File: src/rtl/uc_multiciclo.sv
// uc_multiciclo: multicycle RV32I control unit sequencing FETCH/DECODE/EXEC/MEM/WB with a memory handshake and traps.
// Optional macro UC_PERF_EN adds the InstRet/StallCnt performance counters.
module uc_multiciclo #(
    parameter int OPCODE_W    = 7,
    parameter int ALUOP_W     = 4,
    parameter int MEM_TIMEOUT = 255
) (
    input  logic                clk,
    input  logic                rst_n,
    input  logic [OPCODE_W-1:0] Opcode,
    input  logic                Zero,
    input  logic                MemReady,
    output logic                IRWrite,
    output logic                PCWrite,
    output logic [ALUOP_W-1:0]  ALUOp,
    output logic                Branch,
    output logic                JumpPC,
    output logic                JumpRD,
    output logic                MemRead,
    output logic                MemWrite,
    output logic                MemToReg,
    output logic                ALUscr,
    output logic                LUIscr,
    output logic                RegWrite,
    output logic                IllegalOp,
    output logic                BusError,
    output logic [2:0]          State
`ifdef UC_PERF_EN
    ,
    output logic [31:0]         InstRet,
    output logic [31:0]         StallCnt
`endif
);

    typedef enum logic [2:0] {
        S_FETCH  = 3'd0,
        S_DECODE = 3'd1,
        S_EXEC   = 3'd2,
        S_MEM    = 3'd3,
        S_WB     = 3'd4,
        S_TRAP   = 3'd5
    } state_t;

    typedef struct packed {
        logic [ALUOP_W-1:0] alu_op;
        logic               branch;
        logic               jump;
        logic               mem_read;
        logic               mem_write;
        logic               mem_to_reg;
        logic               alu_src;
        logic               lui_src;
        logic               reg_write;
        logic               pc_write;
    } ctrl_t;

    localparam logic [OPCODE_W-1:0] OP_R     = OPCODE_W'(7'b0110011);
    localparam logic [OPCODE_W-1:0] OP_LOAD  = OPCODE_W'(7'b0000011);
    localparam logic [OPCODE_W-1:0] OP_IALU  = OPCODE_W'(7'b0010011);
    localparam logic [OPCODE_W-1:0] OP_JALR  = OPCODE_W'(7'b1100111);
    localparam logic [OPCODE_W-1:0] OP_STORE = OPCODE_W'(7'b0100011);
    localparam logic [OPCODE_W-1:0] OP_BR    = OPCODE_W'(7'b1100011);
    localparam logic [OPCODE_W-1:0] OP_LUI   = OPCODE_W'(7'b0110111);
    localparam logic [OPCODE_W-1:0] OP_JAL   = OPCODE_W'(7'b1101111);
    localparam logic [15:0]         TIMEOUT  = 16'(MEM_TIMEOUT);

    state_t                state_q, state_d;
    logic [OPCODE_W-1:0]   opc_q, opc_d;
    logic [15:0]           cnt_q, cnt_d;
    logic                  ill_q, ill_d, bus_q, bus_d;
    ctrl_t                 ctrl_q;

    // Zero only steers the PC mux in the datapath; the branch PC write pulse is unconditional.
    logic unused_zero;
    assign unused_zero = Zero;

    function automatic logic is_legal(input logic [OPCODE_W-1:0] op);
        case (op)
            OP_R, OP_LOAD, OP_IALU, OP_JALR, OP_STORE, OP_BR, OP_LUI, OP_JAL: return 1'b1;
            default: return 1'b0;
        endcase
    endfunction

    // Moore control word for a state/opcode pair; registered from the next-state values.
    function automatic ctrl_t decode(input state_t s, input logic [OPCODE_W-1:0] op);
        ctrl_t c;
        c = '0;
        case (s)
            S_FETCH: c.mem_read = 1'b1;
            S_EXEC: begin
                case (op)
                    OP_R:    c.alu_op = ALUOP_W'(1);
                    OP_IALU: begin c.alu_op = ALUOP_W'(2); c.alu_src = 1'b1; end
                    OP_LOAD, OP_STORE: begin c.alu_op = ALUOP_W'(3); c.alu_src = 1'b1; end
                    OP_BR:   begin c.alu_op = ALUOP_W'(4); c.branch = 1'b1; c.pc_write = 1'b1; end
                    OP_LUI:  begin c.alu_op = ALUOP_W'(5); c.alu_src = 1'b1; c.lui_src = 1'b1; end
                    OP_JAL:  c.alu_op = ALUOP_W'(6);
                    OP_JALR: begin c.alu_op = ALUOP_W'(7); c.alu_src = 1'b1; end
                    default: ;
                endcase
            end
            S_MEM: begin
                c.mem_read  = (op == OP_LOAD);
                c.mem_write = (op == OP_STORE);
            end
            S_WB: begin
                c.reg_write  = 1'b1;
                c.pc_write   = 1'b1;
                c.mem_to_reg = (op == OP_LOAD);
                c.jump       = (op == OP_JAL) || (op == OP_JALR);
            end
            default: ;
        endcase
        return c;
    endfunction

    always_comb begin
        state_d = state_q;
        opc_d   = opc_q;
        cnt_d   = cnt_q;
        ill_d   = ill_q;
        bus_d   = bus_q;
        case (state_q)
            S_FETCH: begin
                if (MemReady) state_d = S_DECODE;
                else if (cnt_q == TIMEOUT) begin state_d = S_TRAP; bus_d = 1'b1; end
                else cnt_d = cnt_q + 16'd1;
            end
            S_DECODE: begin
                opc_d = Opcode;
                if (is_legal(Opcode)) state_d = S_EXEC;
                else begin state_d = S_TRAP; ill_d = 1'b1; end
            end
            S_EXEC: begin
                if (opc_q == OP_BR) state_d = S_FETCH;
                else if (opc_q == OP_LOAD || opc_q == OP_STORE) state_d = S_MEM;
                else state_d = S_WB;
            end
            S_MEM: begin
                if (MemReady) state_d = (opc_q == OP_LOAD) ? S_WB : S_FETCH;
                else if (cnt_q == TIMEOUT) begin state_d = S_TRAP; bus_d = 1'b1; end
                else cnt_d = cnt_q + 16'd1;
            end
            S_WB:    state_d = S_FETCH;
            S_TRAP:  state_d = S_TRAP;
            default: state_d = S_TRAP;
        endcase
        if (state_d != state_q) cnt_d = '0;
    end

    always_ff @(posedge clk or negedge rst_n) begin
        if (!rst_n) begin
            state_q <= S_FETCH;
            opc_q   <= '0;
            cnt_q   <= '0;
            ill_q   <= 1'b0;
            bus_q   <= 1'b0;
            ctrl_q  <= decode(S_FETCH, '0);
        end else begin
            state_q <= state_d;
            opc_q   <= opc_d;
            cnt_q   <= cnt_d;
            ill_q   <= ill_d;
            bus_q   <= bus_d;
            ctrl_q  <= decode(state_d, opc_d);
        end
    end

    // Instruction fetch and store completion happen in the cycle MemReady arrives.
    assign IRWrite   = (state_q == S_FETCH) && MemReady;
    assign PCWrite   = ctrl_q.pc_write || ((state_q == S_MEM) && ctrl_q.mem_write && MemReady);
    assign ALUOp     = ctrl_q.alu_op;
    assign Branch    = ctrl_q.branch;
    assign JumpPC    = ctrl_q.jump;
    assign JumpRD    = ctrl_q.jump;
    assign MemRead   = ctrl_q.mem_read;
    assign MemWrite  = ctrl_q.mem_write;
    assign MemToReg  = ctrl_q.mem_to_reg;
    assign ALUscr    = ctrl_q.alu_src;
    assign LUIscr    = ctrl_q.lui_src;
    assign RegWrite  = ctrl_q.reg_write;
    assign IllegalOp = ill_q;
    assign BusError  = bus_q;
    assign State     = state_q;

`ifdef UC_PERF_EN
    always_ff @(posedge clk or negedge rst_n) begin
        if (!rst_n) begin
            InstRet  <= '0;
            StallCnt <= '0;
        end else begin
            if (PCWrite) InstRet <= InstRet + 32'd1;
            if ((state_q == S_FETCH || state_q == S_MEM) && !MemReady) StallCnt <= StallCnt + 32'd1;
        end
    end
`endif

endmodule

File: config.mk
export PLATFORM = ihp-sg13g2
export DESIGN_NAME = uc_multiciclo
export DESIGN_NICKNAME = d
export VERILOG_FILES = /design/src/rtl/uc_multiciclo.sv
export SDC_FILE = /design/constraint.sdc
export NUM_CORES = 1
export LEC_CHECK = 0
export BUFFER_PORTS_ARGS = -buffer_cell sg13g2_buf_4
export CORE_ASPECT_RATIO = 0.6
export CORE_MARGIN = 22
export CORE_UTILIZATION = 35
export DETAILED_ROUTE_END_ITERATION = 16
export GPL_TIMING_DRIVEN = 0
export HOLD_SLACK_MARGIN = 0.02
export PLACE_DENSITY = 0.59
export REMOVE_ABC_BUFFERS = 1
export SYNTH_ARGS = -nofsm -noshare
export SYNTH_HDL_FRONTEND = slang
export SYNTH_SLANG_ARGS = --single-unit
export TNS_END_PERCENT = 5
File: constraint.sdc
create_clock -name clk -period 1.2 [get_ports clk]
set_input_delay 0 -clock clk [delete_from_list [all_inputs] [get_ports clk]]
set_output_delay 0 -clock clk [all_outputs]
set_load 0.01 [all_outputs]
==> results of run 1 <==
cell type report:
type / count / area, um^2 / share of cell area (%)
multi-input cells: 149 / 1600 / 34.8
tie cells: 1 / 7.26 / 0.158
inverters: 10 / 59.9 / 1.30
repair buffers: 68 / 826 / 18.0
clock buffers: 9 / 131 / 2.84
flip-flops and latches: 40 / 1970 / 42.9
cells in the mapped netlist (7+ instances only):
cell / count
xor2_1: 12
o21ai_1: 9
nand2b_1: 8
nor2_1: 24
buf_1: 7
and2_1: 8
dfrbpq_1: 40
nand4_1: 9
nand2_1: 19
inv_1: 10
how the worst max path moves through the flow:
stage	endpoint	slack, ns	cells past startpoint
finish	MemRead	-0.13	9
global route	MemWrite	-0.22	9
CTS	ctrl_q[0]	-0.12	8
global placement	cnt_q[1]	-0.40	4
detailed placement	ctrl_q[0]	-0.43	8
floorplan	cnt_q[15]	-0.1	6
flip-flops by register name (all words and copies together), names as in the netlist:
register and count:
cnt_q 16, opc_q 7, ALUOp 3, State 3
ALUscr 1, Branch 1, BusError 1, IllegalOp 1
JumpPC 1, LUIscr 1, MemRead 1, MemToReg 1
MemWrite 1, RegWrite 1, ctrl_q 1
power breakdown:
part / switching, mW / internal, mW
registers: 0.0140 / 1.80
clock network: 0.288 / 0.275
logic: 0.0743 / 0.0615
total: 0.377 / 2.14
metrics by stage:
| stage | area, um^2 | power [mW] |
|---|---|---|
| 3_5_place_dp | 4030 | 1.94 |
| 5_1_grt | 4590 | 2.60 |
| 3_3_place_gp | 3930 | 1.93 |
| 4_1_cts | 4520 | 2.52 |
| 2_1_floorplan | 3530 | 1.88 |
| 6_report | 4590 | 2.52 |
cells by family (layout without fill, tap and decap cells):
group	count (synthesis)	in the layout	synth area share, %
compound gates	23	23	6.36
flops	40	40	53.3
buf+inv	20	87	5.58
other cells	1	1	0.197
mux	2	2	0.987
simple gates	107	107	26.9
xor+xnor	17	17	6.71
routing by layer:
layer   wire (um)  up-vias  part of all wire, %
Metal5          0        -                    0
Metal4         79        0                  1.1
Metal3       3730       21                   52
Metal2       3350      766                   47
Metal1          -      883                    -
repair_timing:
action,in CTS,in global routing
resized for setup,31,13
pin swaps,17,13
hold buffers,4,0
hold endpoints to repair,5,0
setup buffers,22,1
endpoints found under the setup margin,27,26
==> out/metrics.csv, run 1 <==
metric,value,unit
clock-pin slew of the registers on the worst-case setup and hold paths,0.04,ns
most frequent cells in the layout,"40 x buf_4, 35 x dfrbpq_1, 26 x buf_1, 22 x nor2_1, 17 x nand2_1",
Synth Flop Type,dfrbpq_1,
share of the synthesized area in the top cell type,53.3,%
Mapped Area,3680,um^2
mean post-synth cell area,17.5,um^2
RSZ-0062 raised after global routing,true,
placed cell count,242,
share of layout cells above drive strength 1,28.9,%
critical path peak fanout,5,
post-layout min period,1.33,ns
Min-Delay Startpoint,Opcode[4],
Die Y,123,um
Layout Skew,0.00648,ns
worst hold path class,primary input to flip-flop,
htree depth,3,
Worst slew margin,84.7,%
GRT overflow,0,
tap cells,0,
final setup margin,-0.133,ns
status,"complete, but fails checks",
hold path endpoint,opc_q[4],
"Clk Latency, worst-skew pair",0.23,ns
Final Core Density,46.0,%
PD cells,548,nW/um^2
crit path kind,flip-flop to flip-flop,
DP Wirelength,5170,um
largest net degree at the start of global routing,9,
TritonCTS clock tree,built,
final critical-path share of the clock period,111,%
worst hold slack,0.0607,ns
Most Crowded Layer GR,Metal2,
area of the die,21800,um^2
CP Launch Point,State[0],
R2R setup slack,-0.13,ns
Bufs and invs on worst path,3,
cell taking the most area after synthesis,dfrbpq_1,
vias,1670,
Final Wtd Congestion,0.489,
number of port buffers,28,
Worst setup EP type,flip-flop,
I/O pin cnt,31,
Row Count,20,
post-synthesis cell type count,33,
Slew @ Worst Pin,0.385,ns
1st-iter DRT viols,74,
Layout area overhead,24.9,%
Detail Route Antenna Nets,0,
#FFs+latches synth,40,
Antenna diodes,0,
Finished Layout Cells,277,
Die Wd,176,um
worst path cell trace,buf_8 > nor2b_2 > nand2_2 > buf_8 > a21oi_2 > nand4_1 > buf_1 > nor3_2 > a22oi_1,
Initial Utilization,36.8,%
Vias/cell,6.03,
Worst Path Required,1.29,ns
DRC Markers,0,
dominant cells by area after synthesis,"dfrbpq_1 53%, nor2_1 4.7%, xor2_1 4.7%, nand2_1 3.8%, nand4_1 2.7%",
number of synthesis warnings,1,
Crit path top cell by count,buf_8,
Syn Inst Count,210,
fmax,750,MHz
peak per-stage delay on the critical path,0.20,ns
FF-to-FF path depth,9,
core area,9980,um^2
final slew viol count,0,
r2r endpoint,MemRead,
family with the most delay on the worst path,simple AND/OR/NAND/NOR gates,
max-fanout violation count,0,
CP Data Arrival Time,1.42,ns
Leak,364,nW
root buffer cell,buf_4,
Metal2 Use GR,9.61,%
maximum vdd ir drop,3.97,mV
hold depth,2,
fill count,590,
endpoints failing setup,12,
"most common cell after layout, fill and taps aside",buf_4,
startpoint types,flip-flop,
first-pass detailed-route iteration total,4,
WL final,7160,um
GRT Overall Usage,4.56,%
violated checks,negative setup slack,
Metal3 Usage GRT,8.69,%
pre-CTS setup slack,-0.432,ns
nets@finish,290,
CTS buffer count,9,
DR WL/cell,25.8,um
initial antenna violation count,0,
clk buf depth,2,
vias in the first global route,1758,
sequential area share after synthesis,53.3,%
clock sink total,40,
Final Hold Fails,0,
maxcap violations,0,
RR Startpoint,State[0],
Crit-path slowest cell,dfrbpq_2,
TNS Setup,-1.01,ns
Metal4 Usage GRT,0,%
first-pass GRT wire length,11100,um
(Power assumes the default switching activity.)
==> inputs of run 2 (changes only) <==
--- a/config.mk
+++ b/config.mk
@@ -8,11 +8,11 @@
 export BUFFER_PORTS_ARGS = -buffer_cell sg13g2_buf_4
 export CORE_ASPECT_RATIO = 0.6
 export CORE_MARGIN = 22
-export CORE_UTILIZATION = 35
+export CORE_UTILIZATION = 42
 export DETAILED_ROUTE_END_ITERATION = 16
 export GPL_TIMING_DRIVEN = 0
 export HOLD_SLACK_MARGIN = 0.02
-export PLACE_DENSITY = 0.59
+export PLACE_DENSITY = 0.68
 export REMOVE_ABC_BUFFERS = 1
 export SYNTH_ARGS = -nofsm -noshare
 export SYNTH_HDL_FRONTEND = slang
==> run 2 against run 1 <==
Compared with the run above: worst hold slack better by 0.0022 ns; largest power group unchanged; clock power is 1% higher; via count fell by 0.96%; total power up 0.48%; critical path type unchanged; the flow still finishes with violations (negative setup slack); sequential power about the same.
==> out/metrics.csv, run 2 (synthesized netlist as in run 1, its figures left out) <==
metric,value,unit
worst hold slack,0.0629,ns
I/O pin cnt,31,
post-layout min period,1.36,ns
CTS buffer count,9,
FF-to-FF path depth,9,
Final Wtd Congestion,0.485,
fmax,734,MHz
tap cells,0,
WL final,7340,um
top flop regs,"cnt_q x16, opc_q x7",
GRT overflow,0,
critical path peak fanout,4,
clock-pin slew of the registers on the worst-case setup and hold paths,0.04,ns
Reg with most FFs,cnt_q,
Layout area overhead,23.6,%
R2R setup slack,-0.16,ns
Worst setup EP type,flip-flop,
Detail Route Antenna Nets,0,
maximum vdd ir drop,8.33,mV
RR Startpoint,State[0],
DRC Markers,0,
Metal3 routed WL,3790,um
area of the die,19200,um^2
Metal4 WL,80,um
Final Core Density,55.4,%
RSZ-0062 raised after global routing,true,
max FFs per register,16,
largest net degree at the start of global routing,9,
Final Hold Fails,0,
final critical-path share of the clock period,114,%
Finished Layout Cells,274,
core area,8200,um^2
Worst slew margin,83.8,%
Crit path top cell by count,buf_2,
CP Launch Point,State[0],
"most common cell after layout, fill and taps aside",buf_4,
maxcap violations,0,
GRT Overall Usage,5.41,%
crit path capture,ALUOp[0],
worst hold path class,primary input to flip-flop,
DR WL/cell,26.8,um
vias,1654,
Leak,257,nW
Vias/cell,6.04,
Routed Metal2 length,3470,um
Layout Skew,0.00649,ns
first-pass detailed-route iteration total,4,
CP Data Arrival Time,1.48,ns
number of port buffers,28,
max-fanout violation count,0,
TritonCTS clock tree,built,
violated checks,negative setup slack,
placed cell count,242,
vias in the first global route,1732,
Initial Utilization,44.8,%
first-pass GRT wire length,11400,um
final setup margin,-0.162,ns
Slew @ Worst Pin,0.406,ns
endpoints failing setup,14,
clock sink total,40,
status,"complete, but fails checks",
most frequent cells in the layout,"39 x buf_4, 33 x dfrbpq_1, 24 x nor2_1, 21 x buf_1, 18 x nand2_1",
PD cells,556,nW/um^2
nets@finish,287,
initial antenna violation count,0,
htree depth,3,
Crit-path slowest cell,dfrbpq_2,
DP Wirelength,5230,um
pre-CTS setup slack,-0.477,ns
Die Y,116,um
r2r endpoint,ALUOp[0],
final slew viol count,0,
crit path kind,flip-flop to flip-flop,
startpoint types,flip-flop,
Antenna diodes,0,
fill count,446,
worst path cell trace,buf_8 > nor2b_2 > buf_2 > nand3_1 > a22oi_1 > buf_2 > and2_2 > and4_1 > a21o_1,
root buffer cell,buf_4,
share of layout cells above drive strength 1,28.1,%
"Clk Latency, worst-skew pair",0.23,ns
1st-iter DRT viols,139,
peak per-stage delay on the critical path,0.20,ns
Row Count,18,
Worst Path Required,1.32,ns
clk buf depth,2,
Die Wd,165,um
TNS Setup,-1.21,ns
-- run 2: cell count changes in the layout (fill, tap and decap cells not counted), moves of 2 or more --
cell | before | now
buf_1 | 26 | 21
buf_2 | 3 | 6
a21oi_1 | 3 | 5
a21oi_2 | 3 | 1
dfrbpq_1 | 35 | 33
dfrbpq_2 | 5 | 7
nor2_1 | 22 | 24
nor2_2 | 3 | 1
-- run 2: worst min-delay path by stage --
stage | slack [ns] | cells past startpoint | endpoint | start
6_report | 0.06 | 2 | opc_q[4] | Opcode[4]
5_1_grt | 0.04 | 2 | opc_q[4] | Opcode[4]
4_1_cts | 0.04 | 2 | opc_q[4] | Opcode[4]
3_3_place_gp | 0.16 | 2 | LUIscr | Opcode[3]
3_5_place_dp | 0.16 | 2 | LUIscr | Opcode[3]
2_1_floorplan | 0.06 | 1 | LUIscr | Opcode[3]
-- run 2: layout make-up --
class                           count  area (um^2)  area share [%]
Timing Repair Buffer               65          802            17.7
Sequential cell                    40         1970            43.4
Multi-Input combinational cell    149         1570            34.6
Inverter                           10         59.9            1.32
Tie cell                            1         7.26           0.160
Clock buffer                        9          131            2.88
-- run 2: metal layers --
layer | vias to the layer above | global-route usage, % | part of all wire [%]
Metal1 | 876 | - | -
Metal2 | 760 | 11.2 | 47
Metal4 | 0 | 0 | 1.1
Metal5 | - | 0 | 0
Metal3 | 18 | 10.5 | 52
-- run 2: what timing repair did --
item,in CTS,in global routing
pin swaps,18,8
hold buffers,4,0
setup buffers,19,1
endpoints found under the hold margin,5,0
gates resized for setup,30,8
endpoints found under the setup margin,28,23
-- run 2: through the flow --
| step | total power, mW | cell area [um^2] |
|---|---|---|
| global placement | 1.93 | 3930 |
| floorplan | 1.88 | 3530 |
| CTS | 2.53 | 4510 |
| detailed placement | 1.94 | 4030 |
| finish | 2.53 | 4540 |
| global route | 2.61 | 4540 |
-- run 2: critical path: cells and delay by family (launching register included) --
family	cells	cell delay, ns
AO/OA/AOI/OAI	2	0.24
buffers and inverters	3	0.30
flip-flops	1	0.20
AND/OR/NAND/NOR	4	0.51
-- run 2: report_power, final --
part	switching, mW	internal [mW]	total (mW)
combinational	0.0793	0.0620	0.141
clock	0.295	0.275	0.570
sequential	0.0136	1.80	1.82
total	0.388	2.14	2.53
==> inputs of run 3 (changes only) <==
--- a/config.mk
+++ b/config.mk
@@ -12,6 +12,7 @@
 export DETAILED_ROUTE_END_ITERATION = 16
 export GPL_TIMING_DRIVEN = 0
 export HOLD_SLACK_MARGIN = 0.02
+export MAX_ROUTING_LAYER = Metal4
 export PLACE_DENSITY = 0.68
 export REMOVE_ABC_BUFFERS = 1
 export SYNTH_ARGS = -nofsm -noshare
==> run 3 against run 2 <==
Compared with the run above: the run still ends with negative setup slack unresolved; utilization unchanged; setup slack worse by 0.0029 ns; sequential power about the same; critical path type unchanged; largest power group unchanged; highest routed layer unchanged.
==> out/metrics.csv, run 3 (synthesized netlist as in run 1, its figures left out) <==
metric,value,unit
htree depth,3,
peak per-stage delay on the critical path,0.20,ns
Layout area overhead,23.6,%
Bufs and invs on worst path,3,
first-pass detailed-route iteration total,4,
1st-iter DRT viols,117,
crit path kind,flip-flop to flip-flop,
nets@finish,287,
family with the most delay on the worst path,simple AND/OR/NAND/NOR gates,
Layout Skew,0.00781,ns
PD cells,557,nW/um^2
maxcap violations,0,
WL final,7330,um
root buffer cell,buf_4,
max FFs per register,16,
vias in the first global route,1745,
FF-to-FF path depth,9,
Metal4 WL,98,um
share of layout cells above drive strength 1,28.1,%
Worst Path Required,1.31,ns
GRT overflow,0,
Antenna diodes,0,
critical path peak fanout,4,
initial antenna violation count,0,
largest net degree at the start of global routing,9,
placed cell count,242,
fill count,446,
"most common cell after layout, fill and taps aside",buf_4,
Routed Metal2 length,3450,um
Final Hold Fails,0,
RSZ-0062 raised after global routing,true,
top flop regs,"cnt_q x16, opc_q x7",
endpoints failing setup,13,
DRC Markers,0,
tap cells,0,
first-pass GRT wire length,11400,um
hold path endpoint,opc_q[4],
GRT Overall Usage,7.48,%
Row Count,18,
fmax,732,MHz
most frequent cells in the layout,"39 x buf_4, 33 x dfrbpq_1, 24 x nor2_1, 21 x buf_1, 18 x nand2_1",
worst path cell trace,buf_8 > nor2b_2 > buf_2 > nand3_1 > a22oi_1 > buf_2 > and2_2 > and4_1 > a21o_1,
Crit-path slowest cell,dfrbpq_2,
vias,1662,
number of port buffers,28,
Metal3 routed WL,3790,um
"Clk Latency, worst-skew pair",0.23,ns
total number of cells along the worst setup path,9,
max-fanout violation count,0,
R2R setup slack,-0.17,ns
Detail Route Antenna Nets,0,
final slew viol count,0,
TritonCTS clock tree,built,
highest routed layer,Metal4,
area of the die,19200,um^2
Crit path top cell by count,buf_2,
Leak,257,nW
RR Startpoint,State[0],
clk buf depth,2,
Reg with most FFs,cnt_q,
clock sink total,40,
TNS Setup,-1.23,ns
I/O pin cnt,31,
Die Wd,165,um
CTS buffer count,9,
core area,8200,um^2
clock-pin slew of the registers on the worst-case setup and hold paths,0.04,ns
r2r endpoint,ALUOp[0],
Die Y,116,um
Initial Utilization,44.8,%
total power,2.53,mW
Final Core Density,55.4,%
maximum vdd ir drop,8.33,mV
Vias/cell,6.07,
final critical-path share of the clock period,114,%
hold depth,2,
CP Data Arrival Time,1.48,ns
Worst slew margin,83.8,%
worst hold path class,primary input to flip-flop,
Worst setup EP type,flip-flop,
Finished Layout Cells,274,
Slew @ Worst Pin,0.405,ns
violated checks,negative setup slack,
DR WL/cell,26.8,um
DP Wirelength,5230,um
Final Wtd Congestion,0.600,
status,"complete, but fails checks",
final setup margin,-0.165,ns
post-layout min period,1.37,ns
startpoint types,flip-flop,
pre-CTS setup slack,-0.477,ns
Min-Delay Startpoint,Opcode[4],
-- run 3: cell counts in the layout (fill, tap and decap cells not counted) --
Identical to the previous run, type by type.
-- run 3: where the power goes --
part / switching (mW) / total, mW / internal (mW)
combinational: 0.0786 / 0.141 / 0.0620
sequential: 0.0136 / 1.82 / 1.80
clock: 0.299 / 0.574 / 0.275
total: 0.391 / 2.53 / 2.14
-- run 3: worst reg2reg max path: cells and delay by family, from the launching register on --
family	cells	stage delay (ns)
AO/OA/AOI/OAI	2	0.24
flip-flops	1	0.20
buffers and inverters	3	0.30
AND/OR/NAND/NOR	4	0.52
-- run 3: stage by stage --
stage	instance area, um^2	hold slack [ns]
floorplan	3530	0.0587
global placement	3930	0.159
detailed placement	4030	0.160
CTS	4510	0.0371
global route	4540	0.0456
finish	4540	0.0604
-- run 3: worst max path at each step --
stage                     slack, ns   endpoint      start
after floorplan                -0.1  cnt_q[15]   State[0]
after global placement        -0.36   cnt_q[1]  cnt_q[12]
after detailed placement      -0.48  ctrl_q[0]   State[2]
after CTS                     -0.13  ctrl_q[0]   State[0]
after global routing          -0.24   ALUOp[0]   State[0]
final                         -0.17   ALUOp[0]   State[0]
-- run 3: layout make-up --
type	count	area, um^2	share of cell area (%)
inverters	10	59.9	1.32
repair buffers	65	802	17.7
multi-input cells	149	1570	34.6
flip-flops and latches	40	1970	43.4
clock buffers	9	131	2.88
tie cells	1	7.26	0.160
-- run 3: per-layer routing --
metal | vias up | global-route usage [%]
Metal1 | 873 | -
Metal2 | 766 | 11.3
Metal3 | 23 | 10.4
Metal4 | 0 | 0
Metal5 | - | -
-- run 3: repair_timing --
action / 4_1_cts / 5_1_grt
setup buffers: 19 / 1
endpoints found under the setup margin: 28 / 23
resized for setup: 30 / 8
endpoints found under the hold margin: 5 / 0
pin swaps: 18 / 8
hold buffers: 4 / 0
